File: config.mk
export PLATFORM = ihp-sg13g2
export DESIGN_NAME = uart_tx_feeder
export DESIGN_NICKNAME = d
export VERILOG_FILES = /design/src/rtl/uart_tx_feeder.sv
export SDC_FILE = /design/constraint.sdc
export NUM_CORES = 1
export LEC_CHECK = 0
export BUFFER_PORTS_ARGS = -buffer_cell sg13g2_buf_4
export CAP_MARGIN = 20
export CORE_AREA = 20 20 194 197
export DETAILED_ROUTE_END_ITERATION = 10
export DIE_AREA = 0 0 214 217
export PLACE_DENSITY = 0.65
export SLEW_MARGIN = 20
export SYNTH_ARGS = -nofsm -noshare
export SYNTH_HDL_FRONTEND = slang
export SYNTH_SLANG_ARGS = --single-unit
File: constraint.sdc
create_clock -name clk -period 1.31 [get_ports clk]
set_input_delay 0.0655 -clock clk [delete_from_list [all_inputs] [get_ports clk]]
set_output_delay 0.0655 -clock clk [all_outputs]
set_load 0.005 [all_outputs]
File: src/rtl/uart_tx_feeder.sv
// Byte FIFO and frame pacer feeding a UART transmitter that has no busy output.
// Each byte stays on tx_data for a whole frame; starts are spaced FRAME_CLKS apart.
//
// state | meaning
// ------+-----------------------------------------------------------------
// IDLE  | transmitter free; pop head and pulse tx_start when FIFO non-empty
// SEND  | frame in flight; frame timer runs until the inter-frame gap ends
module uart_tx_feeder #(
    parameter int DEPTH        = 16,
    parameter int CLKS_PER_BIT = 5626,
    parameter int GAP_CLKS     = 2
) (
    input  logic                       clk,
    input  logic                       rst_n,
    input  logic                       wr_en,
    input  logic [7:0]                 wr_data,
    output logic                       full,
    output logic [$clog2(DEPTH+1)-1:0] level,
    output logic                       overflow,
    input  logic                       clr_ovf,
    output logic                       tx_start,
    output logic [7:0]                 tx_data,
    output logic                       busy
);

    localparam int FRAME_CLKS = 10 * CLKS_PER_BIT + GAP_CLKS;
    localparam int TW         = $clog2(FRAME_CLKS);
    localparam int PW         = $clog2(DEPTH);
    localparam int LW         = $clog2(DEPTH + 1);

    localparam logic [TW-1:0] TIMER_END = TW'(FRAME_CLKS - 2);
    localparam logic [LW-1:0] LEVEL_MAX = LW'(DEPTH);

    typedef enum logic {
        IDLE = 1'b0,
        SEND = 1'b1
    } state_t;

    state_t          state;
    state_t          state_nxt;
    logic [TW-1:0]   timer;
    logic [7:0]      mem [DEPTH];
    logic [PW-1:0]   wr_ptr;
    logic [PW-1:0]   rd_ptr;
    logic            pop;
    logic            load;
    logic            push;
    logic            ovf_set;

    // A pop frees a slot in the same cycle, so a write into a full FIFO still lands then.
    assign push    = wr_en && (!full || pop);
    assign ovf_set = wr_en && full && !pop;
    assign full    = (level == LEVEL_MAX);
    assign busy    = (state == SEND) || (level != '0);

    always_ff @(posedge clk) begin
        if (push) begin
            mem[wr_ptr] <= wr_data;
        end
    end

    always_ff @(posedge clk or negedge rst_n) begin
        if (!rst_n) begin
            wr_ptr <= '0;
            rd_ptr <= '0;
            level  <= '0;
        end else begin
            if (push) begin
                wr_ptr <= wr_ptr + PW'(1);
            end
            if (pop) begin
                rd_ptr <= rd_ptr + PW'(1);
            end
            case ({push, pop})
                2'b10:   level <= level + LW'(1);
                2'b01:   level <= level - LW'(1);
                default: level <= level;
            endcase
        end
    end

    always_ff @(posedge clk or negedge rst_n) begin
        if (!rst_n) begin
            overflow <= 1'b0;
        end else if (ovf_set) begin
            overflow <= 1'b1;
        end else if (clr_ovf) begin
            overflow <= 1'b0;
        end
    end

    // Starting in SEND holds off the first start for a full frame: the
    // transmitter is not reset and may still be shifting out an old byte.
    always_ff @(posedge clk or negedge rst_n) begin
        if (!rst_n) begin
            state <= SEND;
        end else begin
            state <= state_nxt;
        end
    end

    always_comb begin
        state_nxt = state;
        case (state)
            IDLE: begin
                if (level != '0) begin
                    state_nxt = SEND;
                end
            end
            SEND: begin
                if (timer == TIMER_END) begin
                    state_nxt = IDLE;
                end
            end
            default: state_nxt = SEND;
        endcase
    end

    always_comb begin
        pop  = 1'b0;
        load = 1'b0;
        if (state == IDLE && level != '0) begin
            pop  = 1'b1;
            load = 1'b1;
        end
    end

    always_ff @(posedge clk or negedge rst_n) begin
        if (!rst_n) begin
            timer    <= '0;
            tx_start <= 1'b0;
            tx_data  <= 8'h00;
        end else begin
            tx_start <= load;
            if (load) begin
                timer   <= '0;
                tx_data <= mem[rd_ptr];
            end else if (state == SEND) begin
                timer <= timer + TW'(1);
            end
        end
    end

endmodule
Word-level counts from Yosys, hierarchy flattened
Memory sizes are Yosys's and may differ from the RTL's. A register that Yosys moved wholly into a read port is not among the register bits.
Cells that the tools add are included.
- add/subtract/negate cells: 5
- eq/ne operators: 4
- multiplexer cells: 11
- bitwise operators: 1
- reductions and logical operators: 13
- operators with widths (operator ; number):
    $mux 16 ; 2
    $add 16x1->16 const B ; 1
    $eq 16x16->1 const B ; 1
    $pmux 5 s2 ; 1
    $add 4x1->4 const B ; 2
    $mux 1 ; 7
    $reduce_bool 2->1 ; 3
    $add 5x1->5 const B ; 1
    $eq 5x5->1 const B ; 1
    $reduce_bool 5->1 ; 1
    $sub 5x1->5 const B ; 1
    $logic_and 1x1->1 ; 4
    $logic_not 1->1 ; 3
    $eq 2x1->1 const B ; 1
    $eq 2x2->1 const B ; 1
    $logic_or 1x1->1 ; 2
    $pmux 1 s2 ; 1
    $not 1->1 ; 1
- register bits: 32
- memory bits (writable): 128
- bits of input ports: 12
- output and inout bits: 17
- logic and storage cells: 42
- memories kept: 1
- memories (memory ; depth ; bits a word ; rd ports ; clocked after memory_dff ; wr ports ; RTL line ; text):
    mem ; 16 ; 8 ; 1 ; 1 ; 1 ; 42 ; logic [7:0] mem [DEPTH];

Logic depth before layout (Yosys ltp)
Gate-level depths: netlist (run 1).
- word-level depth: 7
- gate-level depth with buffers: 8
- mapped depth without buffers: 5

Least setup slack after synthesis (run 1)
No wires, ideal clock.
- kind: register to register
- from: register level[0]
- to: memory mem[10][0]
- library setup time: 0.119 ns
- arrival time: 1.011 ns
- data required time: 1.191 ns
- slack: 0.180 ns
- stages on the path, launching flop included: 9
- path buffers: 4
- clock period less this slack: 1.130 ns
- path through: dfrbpq_1 > buf_16 > nor4_2 > buf_8 > and2_2 > buf_8 > nor3_2 > buf_8 > mux2_1
- word-level cells in the longest chain between the ends: 7
- elaborated cells on any way between the ends: 9
- those cells by class: eq/ne (1); mux (3); reduce/logical (5)
- RTL lines (what ; RTL line ; text):
    from (decl) ; 18 ; output logic [$clog2(DEPTH+1)-1:0] level,
    from (signal assigned) ; 75 ; 2'b10: level <= level + LW'(1);
    from (signal assigned) ; 76 ; 2'b01: level <= level - LW'(1);
    from (signal assigned) ; 77 ; default: level <= level;
    $reduce_bool 5->1 ; 122 ; if (state == IDLE && level != '0) begin
    $logic_and 1x1->1 ; 122 ;
    $mux 1 ; 122 ;
    $logic_or 1x1->1 (*) ; 51 ; assign push = wr_en && (!full || pop);
    $logic_and 1x1->1 (*) ; 51 ;
    $mux 1 (*) ; 57 ; if (push) begin
    $mux 1 (implied by the code) (*) ; 58 ; mem[wr_ptr] <= wr_data;
    to (decl) ; 42 ;
Mark *: on every way between the ends. The rest lies on a longest branch, timed or not.

Final worst setup path (run 1)
- from: register wr_ptr[3]
- to: memory mem[12][7]
- RTL lines (what ; RTL line ; text):
    from (decl) ; 43 ; logic [PW-1:0] wr_ptr;
    from (signal assigned) ; 69 ; wr_ptr <= wr_ptr + PW'(1);
Straight into the memory's write port.

==> out/qor.txt, run 1 <==
PortBufs = 28
Pwr Total = 18.7 mW
sum of net half-perimeters after detailed placement = 17.9 mm
gr ovfl total = 0
Initial DRT Pass Iterations = 4
type of origin of the critical path = register
Syn Std Cell Area = 0.0148 sq mm
max-fanout violation count = 1
Antenna Nets Post-Route = 0
Yosys top cell area share = 55.5%
largest net degree at the start of global routing = 17
PwrDens = 1040 mW/mm^2
Hold WC Path Type = in2reg
proportion of layout cells with a drive suffix above 1 = 14.1%
distinct cell type count after synthesis = 39
Worst-path clk slew = 0.03 ns
vias = 5,049
vias in the first global route = 5,515
RSZ-0062 raised after global routing = true
critical path's top delay family = simple AND/OR/NAND/NOR gates
Multi-input gate area = 0.00564 sq mm
Routed Metal4 length = 241 microns
Die Ht = 217 microns
GRT Max-Usage Layer = Metal2
initial DRC count = 227
CTS Buf Count = 49
final critical-path required period = 1.28 ns
Relative slew margins = 77.4%
Crit-path slowest cell = nor2_1
register area = 0.00823 sq mm
critical path endpoint category = register
Final setup viols = 0
gp weighted congestion = 0.463
critical path, cell by cell = nand3b_1 -> nor2_1 -> mux2_1
Avg Cell Area, Syn = 24.3 sq um
Max Freq = 779 MHz
Worst Path Class, Setup = reg2reg
failing checks = fanout limit
Yosys warnings = 1
largest fanout on the critical path = 8
Total Routing Usage GR = 7.31%
Metal2 Wirelength = 13.7 mm
Leakage = 907 nW
post-synthesis register bit count = 168
routed wl Metal3 = 11.0 mm
Critical Path AT = 1.53 ns
predominant post-synthesis flop cell = dfrbpq_1
detailed-route wire length = 25.0 mm
Residual DRC = 0
maximum buffer depth of the clock tree = 3
Layout fillers = 1,446
Synth-to-Final Area Change = 20.9%
Starting Density = 49.1%
Tap Count = 0
Final Cycle Share = 98.0%
Final Skew = 0.00730 ns
# H-tree levels = 5
Clk Latency, worst-skew pair = 0.37 ns
Synth area leader = dfrbpq_1
clock sink total = 168
Mapped Cells = 612
Metal2 Resource Use GR = 17.9%
first-pass GRT wire length = 38.9 mm
Synth top cells by count = dfrbpq_1, mux2_1, mux4_1
sequential fraction of the synthesis area = 55.5%
drt via density = 5.91
root buffer cell = buf_8
WL per Instance = 29.2 microns
FF-to-FF setup slack = 0.03 ns
count leader, synth = dfrbpq_1
Core ar. = 0.0302 sq mm
main area contributors after synthesis = dfrbpq_1, mux2_1, mux4_1, buf_4, buf_8
maxcap violations = 0
DIE AREA = 0.0464 sq mm
grt Metal3 use = 11.9%
status = complete, but fails checks
CTS tree = done
ant diodes = 0
Site Rows = 46
WP buf/inv = 0
GRT Metal4 Usage = 0.103%
Worst-Margin Slew = 0.565 ns
antenna violations before repair = 0
Worst path max stage delay = 0.49 ns
final net count = 860
Fin. Hold Viols = 0
Required @ worst endpoint = 1.56 ns
Hold Slack = 0.0670 ns
chip width = 214 microns
Slew Limit Fails = 0
IO Count = 29
worst vdd ir = 16.0 mV
-- final cells by class --
cell class                      instances  share of cell area, %
Inverter                               25                  0.789
Clock buffer                           49                   8.38
Multi-Input combinational cell        355                   31.4
Tie cell                              128                   5.18
Timing Repair Buffer                  121                   8.09
Clock inverter                          8                  0.243
Sequential cell                       168                   45.9
-- through the flow --
| stage | setup WS, ns | util, % | area, sq um | cells | TNS (ns) |
|---|---|---|---|---|---|
| 3_5_place_dp | -0.00264 | 53.5 | 16200 | 784 | -0.00399 |
| 3_3_place_gp | 0.0390 | 53.5 | 16200 | 784 | 0 |
| 5_1_grt | -0.0592 | 59.4 | 17900 | 854 | -0.705 |
| 2_1_floorplan | 0.180 | - | 15800 | 739 | 0 |
| 6_report | 0.0268 | 59.4 | 17900 | 854 | 0 |
| 4_1_cts | 0.00147 | 59.3 | 17900 | 853 | 0 |
-- final timing paths --
| check | start | endpoint | depth (start not counted) |
|---|---|---|---|
| worst max-delay path | wr_ptr[3]$_DFFE_PN0P_ | mem[12][7]$_DFFE_PP_ | 3 |
| worst min-delay path | wr_data[5] | mem[6][5]$_DFFE_PP_ | 3 |
| worst max register to register | wr_ptr[3]$_DFFE_PN0P_ | mem[12][7]$_DFFE_PP_ | 3 |
| worst min register to register | tx_data[0]$_DFFE_PN0P_ | tx_data[0]$_DFFE_PN0P_ | 2 |
| max in group asynchronous | rst_n | tx_data[3]$_DFFE_PN0P_ | 4 |
| min in group asynchronous | rst_n | timer[11]$_DFFE_PN0P_ | 2 |
-- cell families after synthesis --
family	after synthesis	synth area share (%)
and+or+nand+nor	121	7.68
AOI/OAI and AO/OA	45	3.25
muxes	180	26.2
other	1	0.0489
xor gates and xnor gates	9	0.880
DFF	168	55.5
buffers and inverters	88	6.52
-- tightest hold or removal path: cells and delay by family --
| family | cells | cell delay [ns] |
|---|---|---|
| multiplexers | 1 | 0.14 |
| buffers and inverters | 2 | 0.19 |
-- layout by cell type (no fill, tap or decap), types with 4 or more instances in the layout --
cell type,n
dfrbpq_1,168
mux2_1,149
tiehi,128
buf_1,51
buf_8,46
buf_4,34
inv_1,32
mux4_1,31
nor2_1,22
nand2_1,19
a21oi_1,16
buf_16,16
nor2b_1,15
nor3_1,15
buf_2,13
o21ai_1,12
dlygate4sd3_1,10
nand3_1,9
xnor2_1,8
a221oi_1,7
nand4_1,6
nand2b_1,6
a21o_1,5
and4_1,4
nor4_1,4
nand3b_1,4
and2_1,4
-- registers in the layout, indices dropped and copies added, names as in the netlist --
| signal | count |
|---|---|
| rd_ptr | 4 |
| tx_start | 1 |
| mem | 128 |
| wr_ptr | 4 |
| level | 5 |
| timer | 16 |
| tx_data | 8 |
| overflow | 1 |
| state | 1 |
-- per-layer routing --
layer   up-vias  share of wire (%)
Metal3       43                 44
Metal5        -                  0
Metal4        0               0.97
Metal1     2691                  -
Metal2     2315                 55
-- power breakdown --
group	internal (mW)	switching [mW]	total, mW
sequential	9.69	0.688	10.4
combinational	1.93	1.05	2.98
clock	3.64	1.67	5.31
-- repair_timing --
item,CTS,global route
resized for setup,0,5
hold buffers,10,0
pin swaps,0,1
setup buffers,2,1
setup endpoints to repair,1,46
endpoints found under the hold margin,40,0
No activity file was read; power rests on OpenSTA's default activity.
==> run 2: changes to the inputs <==
Settings changed: MAX_ROUTING_LAYER set to Metal4.
==> run 2 against run 1 <==
Against the previous run: largest cell class unchanged; critical path type is now in2reg; critical endpoint is now mem[5][3]$_DFFE_PP_; clock power hardly changed; the flow still finishes with violations (fanout limit); register-to-register slack better by 0.07 ns; critical path depth is 5 higher.
==> out/qor.txt, run 2 (synthesis results as in run 1) <==
status = complete, but fails checks
failing checks = fanout limit
first-pass GRT wire length = 39.0 mm (+0.22%)
PortBufs = 28 (unchanged)
sum of net half-perimeters after detailed placement = 17.9 mm (unchanged)
Die Ht = 217 microns (unchanged)
Hold Slack = 0.0668 ns (-0.000193 ns)
antenna violations before repair = 0 (unchanged)
Final setup viols = 0 (unchanged)
PwrDens = 1040 mW/mm^2 (about the same)
most frequent cells in the layout = dfrbpq_1, mux2_1, tiehi
largest fanout on the critical path = 8 (unchanged)
Final Cycle Share = 92.6% (-5.3 points)
Slew Limit Fails = 0 (unchanged)
fin cells = 854 (unchanged)
placed cell count = 784 (unchanged)
Leakage = 907 nW (about the same)
commonest non-fill, non-tap cell in the layout = dfrbpq_1
Synth-to-Final Area Change = 20.9% (about the same)
top flop regs = mem x128, timer x16, tx_data x8
ant diodes = 0 (unchanged)
final critical-path required period = 1.21 ns (-0.0698 ns)
Layout fillers = 1,445 (-0.069%)
Max Freq = 824 MHz (+5.8%)
Starting Density = 49.1% (unchanged)
Residual DRC = 0 (unchanged)
Relative slew margins = 87.1% (+9.6 points)
Worst-Margin Slew = 0.324 ns (-0.242 ns)
RSZ-0062 raised after global routing = false
Top reg by flops = mem
detailed-route wire length = 25.0 mm (about the same)
Final Skew = 0.00769 ns (+0.000387 ns)
worst vdd ir = 15.9 mV (-0.31%)
max reg flops = 128 (unchanged)
largest net degree at the start of global routing = 17 (unchanged)
critical path endpoint category = register
maximum buffer depth of the clock tree = 3 (unchanged)
register area = 0.00823 sq mm (unchanged)
root buffer cell = buf_8
type of origin of the critical path = input port
# H-tree levels = 5 (unchanged)
Antenna Nets Post-Route = 0 (unchanged)
Critical Path AT = 1.46 ns (-0.07 ns)
CTS Buf Count = 49 (unchanged)
gr ovfl total = 0 (unchanged)
chip width = 214 microns (unchanged)
Tap Count = 0 (unchanged)
drt via density = 5.95 (+0.57%)
Multi-input gate area = 0.00565 sq mm (+0.13%)
routed wl Metal3 = 10.9 mm (-0.54%)
gp weighted congestion = 0.567 (+22%)
Total Routing Usage GR = 10.1% (+2.8 points)
WL per Instance = 29.2 microns (about the same)
Core ar. = 0.0302 sq mm (unchanged)
initial DRC count = 215 (-5.3%)
Clk Latency, worst-skew pair = 0.37 ns (about the same)
max-fanout violation count = 1 (unchanged)
CTS tree = done
Initial DRT Pass Iterations = 4 (unchanged)
Routed Metal4 length = 511 microns (+110%)
vias in the first global route = 5,553 (+0.69%)
DIE AREA = 0.0464 sq mm (unchanged)
IO Count = 29 (unchanged)
vias = 5,078 (+0.57%)
clock sink total = 168 (unchanged)
Required @ worst endpoint = 1.56 ns (about the same)
Metal2 Wirelength = 13.5 mm (-1.5%)
proportion of layout cells with a drive suffix above 1 = 14.3% (+0.23 points)
Worst Path Class, Setup = in2reg
maxcap violations = 0 (unchanged)
Site Rows = 46 (unchanged)
Fin. Hold Viols = 0 (unchanged)
final net count = 860 (unchanged)
Worst-path clk slew = 0.03 ns (about the same)
Hold WC Path Type = in2reg
==> run 2: changes by cell type in the layout (fill, tap and decap cells not counted) <==
cell | previous run | this run
nor2_1 | 22 | 21
nor2_2 | 2 | 3
nor2b_1 | 15 | 14
nor2b_2 | 0 | 1
==> run 2: worst paths after layout <==
kind,to,startpoint,slack (ns),cells past startpoint
max reg2reg,mem[9][3]$_DFFE_PP_,level[2]$_DFFE_PN0P_,0.1,7
max in group asynchronous,tx_data[3]$_DFFE_PN0P_,rst_n,0.60,4
min,mem[6][5]$_DFFE_PP_,wr_data[5],0.07,3
max,mem[5][3]$_DFFE_PP_,wr_en,0.1,8
min in group asynchronous,timer[11]$_DFFE_PN0P_,rst_n,0.27,2
min reg2reg,tx_data[0]$_DFFE_PN0P_,tx_data[0]$_DFFE_PN0P_,0.31,2
==> run 2: timing repair <==
action,4_1_cts,5_1_grt
pin swaps,0,1
cloned,0,0
endpoints found under the hold margin,40,0
setup endpoints to repair,1,47
gates resized for setup,0,7
setup buffers,2,1
hold buffers,10,0
==> run 2: power by group <==
part | total, mW | internal (mW) | switching (mW)
combinational | 2.98 | 1.93 | 1.05
clock | 5.31 | 3.64 | 1.67
sequential | 10.4 | 9.69 | 0.688
==> run 2: critical path, cell delays in order <==
cell	delay, ns
dlygate4sd3_1	0.35
buf_4	0.10
buf_1	0.13
inv_1	0.13
nor3_1	0.27
nand2_1	0.14
buf_8	0.13
mux2_1	0.14
==> run 2: through the flow <==
step                setup slack (ns)  area (sq um)  TNS [ns]  power, mW  utilization [%]
finish                        0.0966         17900         0       18.7             59.4
global route                 0.00600         17900         0       19.4             59.4
CTS                          0.00147         17900         0       18.8             59.3
detailed placement          -0.00264         16200  -0.00399       13.4             53.5
global placement              0.0390         16200         0       13.2             53.5
floorplan                      0.180         15800         0       12.6                -
==> run 2: cell type report <==
class                           instances  share of cell area (%)
Clock buffer                           49                    8.38
Clock inverter                          8                   0.243
Inverter                               25                   0.788
Multi-Input combinational cell        355                    31.5
Sequential cell                       168                    45.9
Tie cell                              128                    5.18
Timing Repair Buffer                  121                    8.09
==> run 2: per-layer routing <==
| layer | global-route usage, % | vias to the layer above | share of wire, % |
|---|---|---|---|
| Metal1 | - | 2693 | - |
| Metal2 | 17.6 | 2309 | 54 |
| Metal3 | 11.9 | 76 | 44 |
| Metal4 | 0.301 | 0 | 2.0 |
| Metal5 | - | - | 0 |
==> run 3: changes to the inputs <==
Settings changed: REMOVE_ABC_BUFFERS set to 1.
==> run 3 against run 2 <==
Against the previous run: the run still ends with fanout limit unresolved; worst setup slack worse by 0.020 ns; sequential cell count unchanged; via count grew 1.8%; global-route usage grew 0.26 points; non-clock buffer count grew 3; register-to-register slack worse by 0.02 ns; clock skew hardly changed; hold slack better by 0.20 ns; clock power increased by 0.8%; final area rose by 0.29%; count of clock-buffer cells in the layout unchanged; highest routed layer unchanged.
==> out/qor.txt, run 3 (synthesis results as in run 1) <==
Site Rows = 46 (unchanged)
reg2reg path depth = 7 (unchanged)
Layout fillers = 1,485 (+2.8%)
maximum buffer depth of the clock tree = 3 (unchanged)
detailed-route wire length = 25.2 mm (+1.1%)
Starting Density = 49.1% (unchanged)
setup TNS = 0 ns (unchanged)
DIE AREA = 0.0464 sq mm (unchanged)
Clk Latency, worst-skew pair = 0.37 ns (about the same)
Core ar. = 0.0302 sq mm (unchanged)
initial DRC count = 233 (+8.4%)
register area = 0.00823 sq mm (unchanged)
PwrDens = 1040 mW/mm^2 (-0.13%)
Die Ht = 217 microns (unchanged)
CTS Buf Count = 49 (unchanged)
largest fanout on the critical path = 8 (unchanged)
final net count = 863 (+0.35%)
most frequent cells in the layout = dfrbpq_1, mux2_1, tiehi
largest net degree at the start of global routing = 17 (unchanged)
Leakage = 898 nW (-0.95%)
gp weighted congestion = 0.571 (+0.86%)
vias = 5,167 (+1.8%)
drt via density = 6.03 (+1.4%)
Cell Area, Placed = 0.0162 sq mm (+0.34%)
maxcap violations = 0 (unchanged)
Critical Path AT = 1.48 ns (+0.02 ns)
Max Freq = 811 MHz (-1.6%)
ant diodes = 0 (unchanged)
max reg flops = 128 (unchanged)
Slew Limit Fails = 0 (unchanged)
Synth-to-Final Area Change = 21.3%
root buffer cell = buf_8
Hold WC Path Type = in2async
RR Endpoint = mem[7][7]$_DFFE_PP_
final critical-path required period = 1.23 ns (+0.0203 ns)
IO Count = 29 (unchanged)
vias in the first global route = 5,738 (+3.3%)
Fin. Hold Viols = 0 (unchanged)
failing checks = fanout limit
Residual DRC = 0 (unchanged)
Layout Cell Area excl Fill = 0.0180 sq mm (+0.29%)
Antenna Nets Post-Route = 0 (unchanged)
Final Cycle Share = 94.2% (+1.5 points)
max-fanout violation count = 1 (unchanged)
type of origin of the critical path = register
Worst-path clk slew = 0.03 ns (about the same)
FF-to-FF Start = level[2]$_DFFE_PN0P_
gr ovfl total = 0 (unchanged)
status = complete, but fails checks
# H-tree levels = 5 (unchanged)
Final Skew = 0.00784 ns (+0.000148 ns)
Required @ worst endpoint = 1.56 ns (about the same)
Total Routing Usage GR = 10.4% (+0.26 points)
antenna violations before repair = 0 (unchanged)
Worst-Margin Slew = 0.449 ns (+0.125 ns)
Top reg by flops = mem
Final setup viols = 0 (unchanged)
final core utilization = 59.6% (+0.17 points)
chip width = 214 microns (unchanged)
first-pass GRT wire length = 40.0 mm (+2.5%)
Worst Path Class, Setup = reg2reg
proportion of layout cells with a drive suffix above 1 = 13.8% (-0.52 points)
CTS tree = done
Relative slew margins = 82.1% (-5.0 points)
Tap Count = 0 (unchanged)
sum of net half-perimeters after detailed placement = 18.3 mm (+2.1%)
Multi-input gate area = 0.00565 sq mm (about the same)
top flop regs = mem x128, timer x16, tx_data x8
PortBufs = 28 (unchanged)
WL per Instance = 29.4 microns (+0.74%)
critical path endpoint category = register
commonest non-fill, non-tap cell in the layout = dfrbpq_1
Initial DRT Pass Iterations = 4 (unchanged)
clock sink total = 168 (unchanged)
FF-to-FF setup slack = 0.08 ns (-0.02 ns)
worst vdd ir = 7.42 mV (-53%)
run 3: cell count changes in the layout (fill, tap and decap cells not counted), sizes merged:
cell         delta
buf             +2
dlygate4sd3     +1
run 3: routing by layer:
metal   routed length (microns)  global-route usage, %  vias to the layer above
Metal5                        0                      -                        -
Metal4                      401                  0.160                        0
Metal3                    11200                   12.1                       64
Metal2                    13600                   18.4                     2401
Metal1                        -                      -                     2702
run 3: final cells by class:
cell class | count | area share [%]
flip-flops and latches | 168 | 45.7
multi-input cells | 355 | 31.4
repair buffers | 124 | 8.38
clock buffers | 49 | 8.36
tie cells | 128 | 5.16
inverters | 25 | 0.786
clock inverters | 8 | 0.242
run 3: repair_timing:
item / in CTS / in global routing
pin swaps: 1 / 0
gates cloned: 0 / 0
endpoints found under the hold margin: 39 / 0
setup buffers: 1 / 3
gates resized for setup: 0 / 4
setup endpoints to repair: 1 / 24
hold buffers: 11 / 0
run 3: per-stage QoR:
step | setup slack [ns] | hold slack, ns | instances | power, mW
final | 0.0763 | 0.271 | 857 | 18.7
after global routing | -0.0115 | 0.246 | 857 | 19.4
after detailed placement | 0.0543 | 0.267 | 785 | 13.4
after floorplan | -0.290 | 0.163 | 676 | 12.4
after global placement | 0.130 | 0.266 | 785 | 13.2
after CTS | 0.0431 | 0.248 | 854 | 18.8
run 3: worst max-delay path by stage:
stage / from / endpoint / slack (ns) / cells after the start
2_1_floorplan: rd_ptr[0]$_DFFE_PN0P_ / tx_data[1]$_DFFE_PN0P_ / -0.29 / 4
3_3_place_gp: rd_ptr[0]$_DFFE_PN0P_ / tx_data[3]$_DFFE_PN0P_ / 0.13 / 5
3_5_place_dp: level[4]$_DFFE_PN0P_ / tx_data[1]$_DFFE_PN0P_ / 0.05 / 6
4_1_cts: level[1]$_DFFE_PN0P_ / full / 0.04 / 4
5_1_grt: level[2]$_DFFE_PN0P_ / mem[7][4]$_DFFE_PP_ / -0.01 / 7
6_report: level[2]$_DFFE_PN0P_ / mem[7][7]$_DFFE_PP_ / 0.08 / 7
run 3: critical path, cell delays in order (launching register included):
cell and delay (ns):
dfrbpq_1 0.19, nor4_2 0.18, buf_4 0.16, buf_1 0.09
a21oi_1 0.10, nand2_1 0.10, buf_8 0.12, mux2_1 0.17
run 3: power breakdown:
| group | switching [mW] | internal, mW |
|---|---|---|
| registers | 0.687 | 9.69 |
| logic | 1.05 | 1.93 |
| clock network | 1.71 | 3.64 |
| total | 3.45 | 15.3 |
